--- src/rtl/serial_pattern_tx.sv ---
// Serial pattern transmitter: loads a parallel word over valid/ready and shifts it
// out LSB first, one bit per enabled clock, repeating it a programmed number of times.
//
// state | meaning
// IDLE  | waiting for a load; load_ready high
// SHIFT | shifting the held word out, one bit per enabled edge
module serial_pattern_tx #(
    parameter int WIDTH = 10,
    parameter int REP_W = 4
) (
    input  logic             clk,
    input  logic             rst_n,
    input  logic             en_i,
    input  logic             clr_i,
    input  logic             load_valid_i,
    output logic             load_ready_o,
    input  logic [WIDTH-1:0] load_data_i,
    input  logic [REP_W-1:0] load_reps_i,
    output logic             out_o,
    output logic             out_valid_o,
    output logic             frame_start_o,
    output logic             done_o,
    output logic             busy_o
);
    localparam int CW = (WIDTH > 1) ? $clog2(WIDTH) : 1;
    localparam logic [0:0] IDLE  = 1'b0;
    localparam logic [0:0] SHIFT = 1'b1;

    logic [0:0]       state_q, state_d;
    logic [WIDTH-1:0] hold_q, hold_d, sr_q, sr_d;
    logic [CW-1:0]    bit_cnt_q, bit_cnt_d;
    logic [REP_W-1:0] rep_cnt_q, rep_cnt_d;
    logic             out_q, out_d, out_valid_q, out_valid_d;
    logic             frame_start_q, frame_start_d, done_q, done_d;

    logic             do_shift;
    logic [WIDTH-1:0] sr_v, hold_v;
    logic [CW-1:0]    cnt_v;
    logic [REP_W-1:0] rep_v;

    always_comb begin
        state_d       = state_q;
        hold_d        = hold_q;
        sr_d          = sr_q;
        bit_cnt_d     = bit_cnt_q;
        rep_cnt_d     = rep_cnt_q;
        out_d         = out_q;
        out_valid_d   = 1'b0;
        frame_start_d = 1'b0;
        done_d        = 1'b0;
        do_shift      = 1'b0;
        sr_v          = sr_q;
        hold_v        = hold_q;
        cnt_v         = bit_cnt_q;
        rep_v         = rep_cnt_q;

        if (clr_i) begin
            state_d = IDLE;
            out_d   = 1'b0;
        end else if (state_q == IDLE) begin
            if (load_valid_i) begin
                hold_v    = load_data_i;
                sr_v      = load_data_i;
                cnt_v     = '0;
                rep_v     = (load_reps_i == '0) ? REP_W'(1) : load_reps_i;
                hold_d    = hold_v;
                sr_d      = sr_v;
                bit_cnt_d = cnt_v;
                rep_cnt_d = rep_v;
                state_d   = SHIFT;
                // A load taken in the done cycle emits bit 0 on the same edge so
                // back-to-back words stream without a bubble.
                do_shift  = done_q && en_i;
            end
        end else begin
            do_shift = en_i;
        end

        if (do_shift) begin
            out_d         = sr_v[0];
            out_valid_d   = 1'b1;
            frame_start_d = (cnt_v == '0);
            sr_d          = {1'b0, sr_v[WIDTH-1:1]};
            bit_cnt_d     = cnt_v + CW'(1);
            if (cnt_v == CW'(WIDTH - 1)) begin
                if (rep_v > REP_W'(1)) begin
                    rep_cnt_d = rep_v - REP_W'(1);
                    sr_d      = hold_v;
                    bit_cnt_d = '0;
                end else begin
                    done_d  = 1'b1;
                    state_d = IDLE;
                end
            end
        end
    end

    always_ff @(posedge clk or negedge rst_n) begin
        if (!rst_n) begin
            state_q       <= IDLE;
            hold_q        <= '0;
            sr_q          <= '0;
            bit_cnt_q     <= '0;
            rep_cnt_q     <= '0;
            out_q         <= 1'b0;
            out_valid_q   <= 1'b0;
            frame_start_q <= 1'b0;
            done_q        <= 1'b0;
        end else begin
            state_q       <= state_d;
            hold_q        <= hold_d;
            sr_q          <= sr_d;
            bit_cnt_q     <= bit_cnt_d;
            rep_cnt_q     <= rep_cnt_d;
            out_q         <= out_d;
            out_valid_q   <= out_valid_d;
            frame_start_q <= frame_start_d;
            done_q        <= done_d;
        end
    end

    assign load_ready_o  = (state_q == IDLE);
    assign busy_o        = (state_q == SHIFT);
    assign out_o         = out_q;
    assign out_valid_o   = out_valid_q;
    assign frame_start_o = frame_start_q;
    assign done_o        = done_q;
endmodule

--- config.mk ---
export PLATFORM = ihp-sg13g2
export DESIGN_NAME = serial_pattern_tx
export DESIGN_NICKNAME = d
export VERILOG_FILES = /design/src/rtl/serial_pattern_tx.sv
export SDC_FILE = /design/constraint.sdc
export NUM_CORES = 1
export LEC_CHECK = 0
export ABC_CLOCK_PERIOD_IN_PS = 1050
export BUFFER_PORTS_ARGS = -buffer_cell sg13g2_buf_2
export CORE_UTILIZATION = 30
export CTS_BUF_LIST = sg13g2_buf_16
export DETAILED_ROUTE_END_ITERATION = 10
export GPL_TIMING_DRIVEN = 0
export SYNTH_ARGS = -nofsm -noshare
export SYNTH_HDL_FRONTEND = slang
export SYNTH_SLANG_ARGS = --single-unit
--- constraint.sdc ---
create_clock -name clk -period 1.05 [get_ports clk]
set_clock_uncertainty 0.2 [all_clocks]
set_input_delay 0.0525 -clock clk [delete_from_list [all_inputs] [get_ports clk]]
set_output_delay 0.0525 -clock clk [all_outputs]
set_load 0.005 [all_outputs]
--- ihp-sg13g2_excerpts/config.mk ---
# Some lines of ihp-sg13g2/config.mk
# A value set with ?= is a default, which the design's own settings replace.
export DONT_USE_CELLS += \
sg13g2_lgcp_1 \
sg13g2_sighold \
sg13g2_slgcp_1 \
sg13g2_dfrbp_2
export IO_PLACER_V ?= Metal2
export IO_PLACER_H ?= Metal3
export CORE_MARGIN ?= 17.5
export PLACE_DENSITY ?= 0.65
export MIN_ROUTING_LAYER    ?= Metal2
export MAX_ROUTING_LAYER    ?= Metal5
--- ihp-sg13g2_excerpts/tech.lef ---
# Some lines of ihp-sg13g2/lef/sg13g2_tech.lef
LAYER Metal2
  TYPE ROUTING ;
  DIRECTION VERTICAL ;
  PITCH 0.48 ;
  WIDTH 0.20 ;
END Metal2
LAYER Metal3
  TYPE ROUTING ;
  DIRECTION HORIZONTAL ;
  PITCH 0.42 ;
  WIDTH 0.20 ;
END Metal3
LAYER Metal4
  TYPE ROUTING ;
  DIRECTION VERTICAL ;
  PITCH 0.48 ;
  WIDTH 0.20 ;
END Metal4
LAYER Metal5
  TYPE ROUTING ;
  DIRECTION HORIZONTAL ;
  PITCH 0.42 ;
  WIDTH 0.20 ;
END Metal5
# Some lines of ihp-sg13g2/lef/sg13g2_stdcell.lef
SITE CoreSite
  CLASS CORE ;
  SIZE 0.48 BY 3.78 ;
END CoreSite
--- ihp-sg13g2_excerpts/setRC.tcl ---
# Some lines of ihp-sg13g2/setRC.tcl
# Resistance in kohm and capacitance in pF, per um of wire. Final timing uses extracted values instead.
set_layer_rc -layer Metal2 -resistance 2.53519E-03 -capacitance 1.69121E-04
set_layer_rc -layer Metal3 -resistance 1.54329E-03 -capacitance 1.82832E-04
set_layer_rc -layer Metal4 -resistance 6.31424E-04 -capacitance 1.66454E-04
set_layer_rc -layer Metal5 -resistance 6.84051E-04 -capacitance 8.57431E-05
set_wire_rc -signal -resistance 2.07259E-03 -capacitance 1.73072E-04
set_wire_rc -clock -resistance 2.48603E-03 -capacitance 1.44812E-04
--- ihp-sg13g2_excerpts/cells.lib ---
/* Excerpt of the cell library that the flow read, with its values unchanged. Cells: for some kinds
   of gate, the type with the most instances after synthesis. Some cells of the worst setup path
   after layout are included. Delay tables are given for some arcs of that path. Further tables are
   examples, with their first few index points only. Other cells, attributes and tables are omitted.
   */
/* ihp-sg13g2/lib/sg13g2_stdcell_typ_1p20V_25C.lib */
library (sg13g2_stdcell_typ_1p20V_25C) {
  delay_model : table_lookup;
  capacitive_load_unit (1,pf);
  leakage_power_unit : "1pW";
  time_unit : "1ns";
  voltage_unit : "1V";
  nom_temperature : 25;
  nom_voltage : 1.2;
  operating_conditions (sg13g2_stdcell_typ_1p20V_25C) {
    process : 1;
    temperature : 25;
    voltage : 1.2;
  }
  power_lut_template (POWER_7x7ds1) {
    variable_1 : input_transition_time;
    variable_2 : total_output_net_capacitance;
  }
  lu_table_template (TIMING_DELAY_7x7ds1) {
    variable_1 : input_net_transition;
    variable_2 : total_output_net_capacitance;
  }
  power_lut_template (passive_POWER_7x1ds1) {
    variable_1 : input_transition_time;
  }
  cell (sg13g2_a22oi_1) {
    area : 10.8486;
    cell_leakage_power : 138.865;
    pin (Y) {
      direction : "output";
      function : "!((A1*A2)+(B1*B2))";
    }
    pin (A1) {
      direction : "input";
      capacitance : 0.00310361;
      rise_capacitance : 0.00308057;
      fall_capacitance : 0.00312665;
    }
    pin (A2) {
      direction : "input";
      capacitance : 0.00309569;
      rise_capacitance : 0.00314706;
      fall_capacitance : 0.00304433;
    }
    pin (B1) {
      direction : "input";
      capacitance : 0.00303787;
      rise_capacitance : 0.00317505;
      fall_capacitance : 0.0029007;
    }
    pin (B2) {
      direction : "input";
      capacitance : 0.00301539;
      rise_capacitance : 0.00307879;
      fall_capacitance : 0.002952;
    }
  }
  cell (sg13g2_buf_16) {
    area : 45.36;
    pin (X) {
      direction : "output";
      function : "A";
      timing () {
        related_pin : "A";
        timing_sense : positive_unate;
        timing_type : combinational;
        cell_fall (TIMING_DELAY_7x7ds1) {
          index_1 ("0.0186, 0.0966, 0.174, 0.3294, 0.6408, 1.263, 2.5074");
          index_2 ("0.001, 0.3744, 0.624, 1.0368, 1.728, 2.88, 4.8");
          values ( \
            "0.0631229, 0.12956, 0.165312, 0.223308, 0.320019, 0.480939, 0.749005", \
            "0.100157, 0.167888, 0.203552, 0.261638, 0.358405, 0.519348, 0.78702", \
            "0.124746, 0.194519, 0.230303, 0.288416, 0.385101, 0.546034, 0.813954", \
            "0.160312, 0.234926, 0.270804, 0.328902, 0.425571, 0.586231, 0.854067", \
            "0.208986, 0.292811, 0.329244, 0.386726, 0.482565, 0.643289, 0.910704", \
            "0.26891, 0.367907, 0.406347, 0.464199, 0.560185, 0.719694, 0.985989", \
            "0.346639, 0.465055, 0.50836, 0.569306, 0.66554, 0.826143, 1.0922" \
          );
        }
      }
    }
    pin (A) {
      direction : "input";
      capacitance : 0.0170499;
      rise_capacitance : 0.0173358;
      fall_capacitance : 0.016764;
    }
  }
  cell (sg13g2_dfrbpq_1) {
    area : 48.9888;
    cell_leakage_power : 510.516;
    pin (Q) {
      direction : "output";
      function : "IQ";
    }
    pin (CLK) {
      direction : "input";
      capacitance : 0.00276968;
      rise_capacitance : 0.00296935;
      fall_capacitance : 0.00253673;
      internal_power () {
        rise_power (passive_POWER_7x1ds1) {
          index_1 ("0.0186, 0.0966");
          values ( \
            "0.0110468, 0.0106605" \
          );
        }
      }
    }
    pin (D) {
      direction : "input";
      capacitance : 0.00141962;
      rise_capacitance : 0.00140953;
      fall_capacitance : 0.00142972;
    }
    pin (RESET_B) {
      direction : "input";
      capacitance : 0.00508666;
      rise_capacitance : 0.00509659;
      fall_capacitance : 0.00507838;
    }
    ff (IQ,IQN) {
      clear : "RESET_B'";
      clocked_on : "CLK";
      next_state : "D";
    }
  }
  cell (sg13g2_dfrbpq_2) {
    area : 50.8032;
    pin (Q) {
      direction : "output";
      function : "IQ";
      timing () {
        related_pin : "CLK";
        timing_sense : non_unate;
        timing_type : rising_edge;
        cell_fall (TIMING_DELAY_7x7ds1) {
          index_1 ("0.0186, 0.0966, 0.174, 0.3294, 0.6408, 1.263, 2.5074");
          index_2 ("0.001, 0.0468, 0.078, 0.1296, 0.216, 0.36, 0.6");
          values ( \
            "0.166796, 0.229169, 0.264228, 0.321604, 0.417295, 0.576601, 0.841756", \
            "0.204373, 0.266674, 0.301771, 0.359087, 0.454836, 0.614001, 0.879566", \
            "0.229688, 0.291984, 0.327085, 0.384473, 0.480137, 0.639458, 0.904642", \
            "0.266348, 0.328652, 0.363775, 0.42114, 0.516847, 0.676008, 0.941281", \
            "0.317347, 0.379652, 0.414753, 0.472102, 0.567793, 0.727, 0.992259", \
            "0.386113, 0.448498, 0.483598, 0.540978, 0.636648, 0.795895, 1.06114", \
            "0.47277, 0.535037, 0.570129, 0.627507, 0.723248, 0.882508, 1.14765" \
          );
        }
      }
    }
    pin (CLK) {
      direction : "input";
      capacitance : 0.00277906;
      rise_capacitance : 0.00297907;
      fall_capacitance : 0.00254571;
    }
    pin (D) {
      direction : "input";
      capacitance : 0.00142328;
      rise_capacitance : 0.00141333;
      fall_capacitance : 0.00143324;
    }
    pin (RESET_B) {
      direction : "input";
      capacitance : 0.00513072;
      rise_capacitance : 0.00514108;
      fall_capacitance : 0.00512209;
    }
    ff (IQ,IQN) {
      clear : "RESET_B'";
      clocked_on : "CLK";
      next_state : "D";
    }
  }
  cell (sg13g2_mux2_1) {
    area : 18.144;
    cell_leakage_power : 246.339;
    pin (X) {
      direction : "output";
      function : "(!S*A0)+(S*A1)";
      internal_power () {
        related_pin : "S";
        rise_power (POWER_7x7ds1) {
          index_1 ("0.0186, 0.0966");
          index_2 ("0.001, 0.0234, 0.039");
          values ( \
            "0.00907677, 0.00945737, 0.00948487", \
            "0.00898543, 0.00934673, 0.00940513" \
          );
        }
      }
    }
    pin (A0) {
      direction : "input";
      capacitance : 0.00278055;
      rise_capacitance : 0.00282301;
      fall_capacitance : 0.00273808;
    }
    pin (A1) {
      direction : "input";
      capacitance : 0.00288461;
      rise_capacitance : 0.0029269;
      fall_capacitance : 0.00284232;
    }
    pin (S) {
      direction : "input";
      capacitance : 0.00505031;
      rise_capacitance : 0.00509659;
      fall_capacitance : 0.00500403;
    }
  }
  cell (sg13g2_nand2_1) {
    area : 7.2576;
    cell_leakage_power : 81.2456;
    pin (Y) {
      direction : "output";
      function : "!(A*B)";
    }
    pin (A) {
      direction : "input";
      capacitance : 0.00288593;
      rise_capacitance : 0.00292764;
      fall_capacitance : 0.00284422;
    }
    pin (B) {
      direction : "input";
      capacitance : 0.00297812;
      rise_capacitance : 0.00309603;
      fall_capacitance : 0.0028602;
    }
  }
  cell (sg13g2_nor2_2) {
    area : 10.8864;
    pin (Y) {
      direction : "output";
      function : "!(A+B)";
      timing () {
        related_pin : "B";
        timing_sense : negative_unate;
        timing_type : combinational;
        cell_rise (TIMING_DELAY_7x7ds1) {
          index_1 ("0.0186, 0.0966, 0.174, 0.3294, 0.6408, 1.263, 2.5074");
          index_2 ("0.001, 0.0234, 0.039, 0.0648, 0.108, 0.18, 0.3");
          values ( \
            "0.0310609, 0.0993172, 0.144975, 0.219761, 0.344584, 0.552478, 0.899323", \
            "0.0515849, 0.133242, 0.179925, 0.255235, 0.380412, 0.588677, 0.935714", \
            "0.062146, 0.161613, 0.212425, 0.289809, 0.415365, 0.623506, 0.970105", \
            "0.0767924, 0.204997, 0.266687, 0.354271, 0.486423, 0.696637, 1.04305", \
            "0.0960221, 0.26652, 0.346924, 0.456857, 0.612191, 0.839146, 1.19266", \
            "0.121341, 0.34647, 0.454533, 0.599503, 0.797765, 1.07213, 1.46405", \
            "0.153764, 0.45101, 0.594452, 0.790402, 1.05603, 1.41106, 1.90204" \
          );
        }
      }
    }
    pin (A) {
      direction : "input";
      capacitance : 0.00580332;
      rise_capacitance : 0.0057576;
      fall_capacitance : 0.00584904;
    }
    pin (B) {
      direction : "input";
      capacitance : 0.00560432;
      rise_capacitance : 0.00575112;
      fall_capacitance : 0.00545751;
    }
  }
  cell (sg13g2_o21ai_1) {
    area : 9.072;
    cell_leakage_power : 126.64;
    pin (Y) {
      direction : "output";
      function : "!((A1+A2)*B1)";
    }
    pin (A1) {
      direction : "input";
      capacitance : 0.00337155;
      rise_capacitance : 0.00346418;
      fall_capacitance : 0.00327892;
    }
    pin (A2) {
      direction : "input";
      capacitance : 0.0033406;
      rise_capacitance : 0.00352754;
      fall_capacitance : 0.00315366;
    }
    pin (B1) {
      direction : "input";
      capacitance : 0.00320963;
      rise_capacitance : 0.00329962;
      fall_capacitance : 0.00311964;
    }
  }
}
Yosys cells after proc, flatten, opt, wreduce, memory -nomap -nowiden
Index checks and enable logic that the tools add are counted.
- add/subtract/negate cells: 2
- $lt $le $gt $ge: 1
- eq/ne operators: 1
- mux-type cells: 38
- bitwise gates (word level): 1
- reductions and logical operators: 4
- operator list (cell ; number):
    two-way mux 10 bit ; 9
    two-way mux 4 bit ; 13
    two-way mux 1 bit ; 16
    logical NOT 4 bit ; 2
    adder 4 x 1 -> 4 bit (second input constant) ; 1
    equality test 4 bit (second input constant) ; 1
    greater-than comparator 4 x 1 -> 1 bit (second input constant) ; 1
    subtractor 4 x 1 -> 4 bit (second input constant) ; 1
    nonzero test 2 bit ; 1
    logical AND 1 bit ; 1
    inverter 1 bit ; 1
- register bits: 33
- output and inout port bits: 6
- logic and storage cells: 56

Logic depth before layout (Yosys ltp)
- depth in word-level cells: 9
- depth in mapped cells: 7

Worst setup path before layout
No wires, ideal clock.
- path type: register to register
- from: register bit_cnt_q[2]
- to: register sr_q[0]
- arrival: 793 ps
- required time: 728 ps
- slack: -65 ps
- stages on the path, launching flop included: 7
- buffers on the path: 1
- cells stage by stage: dfrbpq_1 nand2b_2 nor3_2 buf_8 mux2_1 nand2_1 nand2_1
- longest elaborated chain between the ends: 6
- ends and longest elaborated chain (item ; line ; source):
    from (decl) ; 31 ; logic [CW-1:0] bit_cnt_q, bit_cnt_d;
    from (signal assigned) ; 113 ; bit_cnt_q <= bit_cnt_d;
    two-way mux 4 bit ; 61 ; if (load_valid_i) begin
    two-way mux 4 bit ; - ;
    two-way mux 4 bit * ; 57 ; if (clr_i) begin
    equality test 4 bit * ; 85 ; if (cnt_v == CW'(WIDTH - 1)) begin
    two-way mux 10 bit * ; 85 ;
    two-way mux 10 bit * ; 79 ; if (do_shift) begin
    named net sr_d[0] ; 30 ; logic [WIDTH-1:0] hold_q, hold_d, sr_q, sr_d;
    to (signal assigned) ; 112 ; sr_q <= sr_d;
    to (decl) ; 30 ;
The timed path passes the listed nets; every way through them passes the cells marked *.
A chain may end at the register's enable or synchronous reset.

Worst setup path in the final report
- from: register state_q (netlist: busy_o)
- to: register rep_cnt_q[2]
- longest elaborated chain between the ends: 6
- elaborated cells between the ends (all ways): 12
- classes of those cells: 1 x add/sub; 1 x order compare; 1 x eq/ne; 9 x mux
- ends and longest elaborated chain (item ; line ; source):
    from (decl) ; 29 ; logic [0:0] state_q, state_d;
    from (signal assigned) ; 110 ; state_q <= state_d;
    two-way mux 4 bit ; 60 ; end else if (state_q == IDLE) begin
    two-way mux 4 bit ; 57 ;
    subtractor 4 x 1 -> 4 bit / greater-than comparator 4 x 1 -> 1 bit (equally long branches) ; 87, 86 ;
    two-way mux 4 bit ; 86 ; if (rep_v > REP_W'(1)) begin
    two-way mux 4 bit ; 85 ;
    two-way mux 4 bit * ; 79 ;
    named net rep_cnt_d[2] ; 32 ; logic [REP_W-1:0] rep_cnt_q, rep_cnt_d;
    to (signal assigned) ; 114 ; rep_cnt_q <= rep_cnt_d;
    to (decl) ; 32 ;
Marked as above.

Use of the excerpt's cells after synthesis
- cells by type (library cell ; number ; area of all instances (um2)):
    dfrbpq_1 ; 33 ; 1616.6
    mux2_1 ; 30 ; 544.3
    nand2_1 ; 26 ; 188.7
    a22oi_1 ; 9 ; 97.6
    o21ai_1 ; 7 ; 63.5
    nor2_2 ; 2 ; 21.8
    buf_16 ; 1 ; 45.4
    types not in the excerpt (23) ; 51 ; 584.2
    total ; 159 ; 3162.2

Slew, load and delay along the final worst setup path
With extracted wires. A load is pins plus wire; the timer also models wire resistance, so a delay can differ from the table's value at that load.
- path type: register to register
- clock arrival at the launching flip-flop: 0.1585 ns
- arcs (library cell ; arc ; edge in and out ; wire delay to the input (ns) ; input transition (ns) ; load (pF) ; arc delay (ns) ; output arrival (ns)):
    dfrbpq_2 ; CLK to Q ; rise to fall ; 0.0000 ; 0.0218 ; 0.0122 ; 0.1836 ; 0.3421
    nor2_2 ; B to Y ; fall to rise ; 0.0001 ; 0.0320 ; 0.0092 ; 0.0605 ; 0.4027
    nand2_2 ; B to Y ; rise to fall ; 0.0000 ; 0.0572 ; 0.0258 ; 0.1024 ; 0.5051
    buf_16 ; A to X ; fall to fall ; 0.0006 ; 0.0890 ; 0.0249 ; 0.1008 ; 0.6065
    buf_16 ; A to X ; fall to fall ; 0.0005 ; 0.0230 ; 0.0276 ; 0.0698 ; 0.6768
    buf_1 ; A to X ; fall to fall ; 0.0005 ; 0.0212 ; 0.0159 ; 0.0902 ; 0.7676
    buf_8 ; A to X ; fall to fall ; 0.0003 ; 0.0574 ; 0.0170 ; 0.0872 ; 0.8550
    mux2_1 ; S to X ; fall to rise ; 0.0002 ; 0.0231 ; 0.0065 ; 0.1344 ; 0.9897
    nand2_2 ; A to Y ; rise to fall ; 0.0001 ; 0.0447 ; 0.0055 ; 0.0453 ; 1.0350
    o21ai_1 ; B1 to Y ; fall to rise ; 0.0001 ; 0.0330 ; 0.0032 ; 0.0385 ; 1.0736
- arrival: 1.0736 ns
- required time: 0.8801 ns
- slack: -0.1935 ns

==> impl_metrics.env <==
export IMPL_antenna_cells=0
export IMPL_grt_pass1_wl_mm=10.6
export IMPL_r2r_start="busy_o"
export IMPL_p_total_mw=4.37
export IMPL_ant_nets=0
export IMPL_dp_cells=195
export IMPL_cts_root_buf="buf_16"
export IMPL_synth_common_cells="33 x dfrbpq_1, 30 x mux2_1, 26 x nand2_1"
export IMPL_path_cells="nor2_2 > nand2_2 > buf_16 > buf_16 > buf_1 > buf_8 > mux2_1 > nand2_2 > o21ai_1"
export IMPL_num_rows=26
export IMPL_cp_end_kind="flop"
export IMPL_cp_arrival_ns=1.07
export IMPL_wl_mm=6.82
export IMPL_critPathCapture="rep_cnt_q[2]"
export IMPL_ys_seq_area_share_pct=51.1
export IMPL_total_leakage_power_nw=376
export IMPL_synth_largest_area_cell="dfrbpq_1"
export IMPL_netlist_area_mm2=0.00316
export IMPL_crit_path_top_delay_cell="dfrbpq_2"
export IMPL_clk_insertion_delay_late_ns=0.16
export IMPL_area_growth_pct=53.5
export IMPL_crit_cells=9
export IMPL_rsz0062_at_grt="true"
export IMPL_die_area_mm2=0.0190
export IMPL_ys_types=30
export IMPL_violations="setup timing"
export IMPL_yosys_register_bits=33
export IMPL_start_kind="flop"
export IMPL_num_vias=1517
export IMPL_place_hpwl_mm=4.22
export IMPL_drive_above_1_share_pct=34.5
export IMPL_period_minus_slack_ns=1.24
export IMPL_cp_data_required_time_ns=0.88
export IMPL_viasPerCell=5.81
export IMPL_ff2ff_path_depth=9
export IMPL_drc=0
export IMPL_grt_pass1_vias=1675
export IMPL_synth_top_area_share_pct=51.1
export IMPL_p_per_area_mw_per_mm2=900
export IMPL_status="finished with violations"
export IMPL_crit_family="buffers and inverters"
export IMPL_fmax_ghz=0.804
export IMPL_core_area_mm2=0.0100
export IMPL_worstSetupPathType="reg2reg"
export IMPL_fillers=554
export IMPL_htree_levels=3
export IMPL_synth_most_common_cell="dfrbpq_1"
export IMPL_clkSinkCount=33
export IMPL_worst_slew_pin_slew_ns=0.240
export IMPL_antenna_found_initial=0
export IMPL_maxSlewViolCount=0
export IMPL_wl_per_cell_um=26.1
export IMPL_gp_congestion=0.484
export IMPL_synth_flop_cell="dfrbpq_1"
export IMPL_clk_pin_slew_ns=0.02
export IMPL_maxCapViolCount=0
export IMPL_worst_path_buf_inv=4
export IMPL_crit_start="busy_o"
export IMPL_hp_class="in2reg"
export IMPL_fp_dieH_um=138
export IMPL_dr_pass1_iters=4
export IMPL_clockBufferDepth=2
export IMPL_finalCritPeriodShare_pct=118
export IMPL_netlist_instances=159
export IMPL_numPortBuffers=24
export IMPL_syn_nets=178
export IMPL_final_hold_violation_count=0
export IMPL_critical_path_max_stage_delay_ns=0.18
export IMPL_relSlewSlack_pct=90.4
export IMPL_start_util_pct=31.5
export IMPL_setup_viol=29
export IMPL_ir_worst_vdd_mv=8.33
export IMPL_die_width_um=138
export IMPL_yosysWarnings=1
export IMPL_fin_ws_ns=-0.194
export IMPL_drv_fanout=0
export IMPL_cts_made_buffers=9
export IMPL_grt_overflow_total=0
export IMPL_cts_tree="built"
export IMPL_grt_max_degree=9
export IMPL_final_cells=261
export IMPL_drt_iter0_markers=118
export IMPL_reg2reg_slack_ns=-0.19
export IMPL_r2r_end="rep_cnt_q[2]"
export IMPL_grt_use_total_pct=5.10
export IMPL_path_max_fanout=2
export IMPL_netlist_top_cells_area="dfrbpq_1 51%, mux2_1 17%, nand2_1 6.0%"
export IMPL_postSynthAreaPerCell_um2=19.9
export IMPL_finalNetCount=275
export IMPL_taps=0
export IMPL_io_pins=25
-- metrics by stage --
stage | utilization (%) | hold WS, ns | cell area (um2) | TNS (ns) | setup slack [ns]
after global routing | 48.3 | 0.00919 | 4850 | -4.44 | -0.239
after global placement | 33.8 | 0.0337 | 3400 | -1.92 | -0.161
after floorplan | - | -0.0888 | 3180 | -0.511 | -0.0600
after CTS | 47.0 | -0.129 | 4720 | -3.10 | -0.164
after detailed placement | 34.7 | 0.0412 | 3490 | -12.84 | -0.684
final | 48.3 | 0.0141 | 4850 | -3.33 | -0.194
-- report_power, final --
part | internal, mW | switching [mW] | total, mW
clock network | 1.26 | 0.477 | 1.74
registers | 1.97 | 0.0725 | 2.04
logic | 0.354 | 0.234 | 0.587
total | 3.59 | 0.783 | 4.37
-- cells in the final DEF, fill, tap and decap left out, drive strengths merged, types with 6 or more instances in the layout --
cell,count
nand2,27
inv,10
mux2,30
o21ai,7
dfrbpq,33
nor2,8
nor3,6
nand2b,6
a22oi,9
buf,85
dlygate4sd3,17
-- final cells by class --
| cell class | count | area [um2] | area share (%) |
|---|---|---|---|
| inverter | 3 | 18.1 | 0.374 |
| sequential | 33 | 1630 | 33.5 |
| multi-input combinational | 116 | 1430 | 29.4 |
| clock buffer | 9 | 408 | 8.41 |
| buffer | 6 | 176 | 3.63 |
| clock inverter | 7 | 38.1 | 0.785 |
| timing repair buffer | 87 | 1160 | 23.9 |
-- timing repair --
item,4_1_cts,5_1_grt
setup buffers,31,13
pin swaps,17,15
gates resized for setup,47,16
endpoints found under the setup margin,27,38
hold buffers,15,2
endpoints found under the hold margin,27,1
-- per-layer routing --
| metal | GRT usage [%] | vias to the layer above | share of wire (%) | wire, um |
|---|---|---|---|---|
| Metal4 | 0 | 6 | 1.0 | 68 |
| Metal2 | 13.0 | 691 | 55 | 3750 |
| Metal1 | - | 791 | - | - |
| Metal3 | 8.06 | 29 | 43 | 2970 |
| Metal5 | 0 | - | 0.54 | 37 |
-- kinds of logic after synthesis --
logic type      count (synthesis)  share of synthesized area [%]
buf+inv                        10                           5.45
simple gates                   62                           18.3
mux                            30                           17.2
flops                          33                           51.1
compound gates                 21                           6.53
xor+xnor                        3                           1.38
-- worst min-delay path by stage --
stage           from          end  slack, ns  depth (start not counted)
2_1_floorplan  clr_i       busy_o      -0.09                          1
3_3_place_gp   clr_i       busy_o       0.03                          2
3_5_place_dp   clr_i       busy_o       0.04                          2
4_1_cts        clr_i       busy_o      -0.13                          2
5_1_grt        clr_i  out_valid_o      0.009                          4
6_report       clr_i  out_valid_o       0.01                          4
-- worst reg2reg max path: cells and delay by family (launching register included) --
| family | cells | stage delay (ns) |
|---|---|---|
| mux | 1 | 0.13 |
| flops | 1 | 0.18 |
| buf+inv | 4 | 0.35 |
| compound gates | 1 | 0.04 |
| simple gates | 3 | 0.21 |
-- state kept, by name, summed over array words and instances (netlist names) --
register	count
rep_cnt_q	4
frame_start_o	1
out_valid_o	1
sr_q	10
bit_cnt_q	4
hold_q	10
out_o	1
busy_o	1
done_o	1
Power figures use the tool's default switching activity.
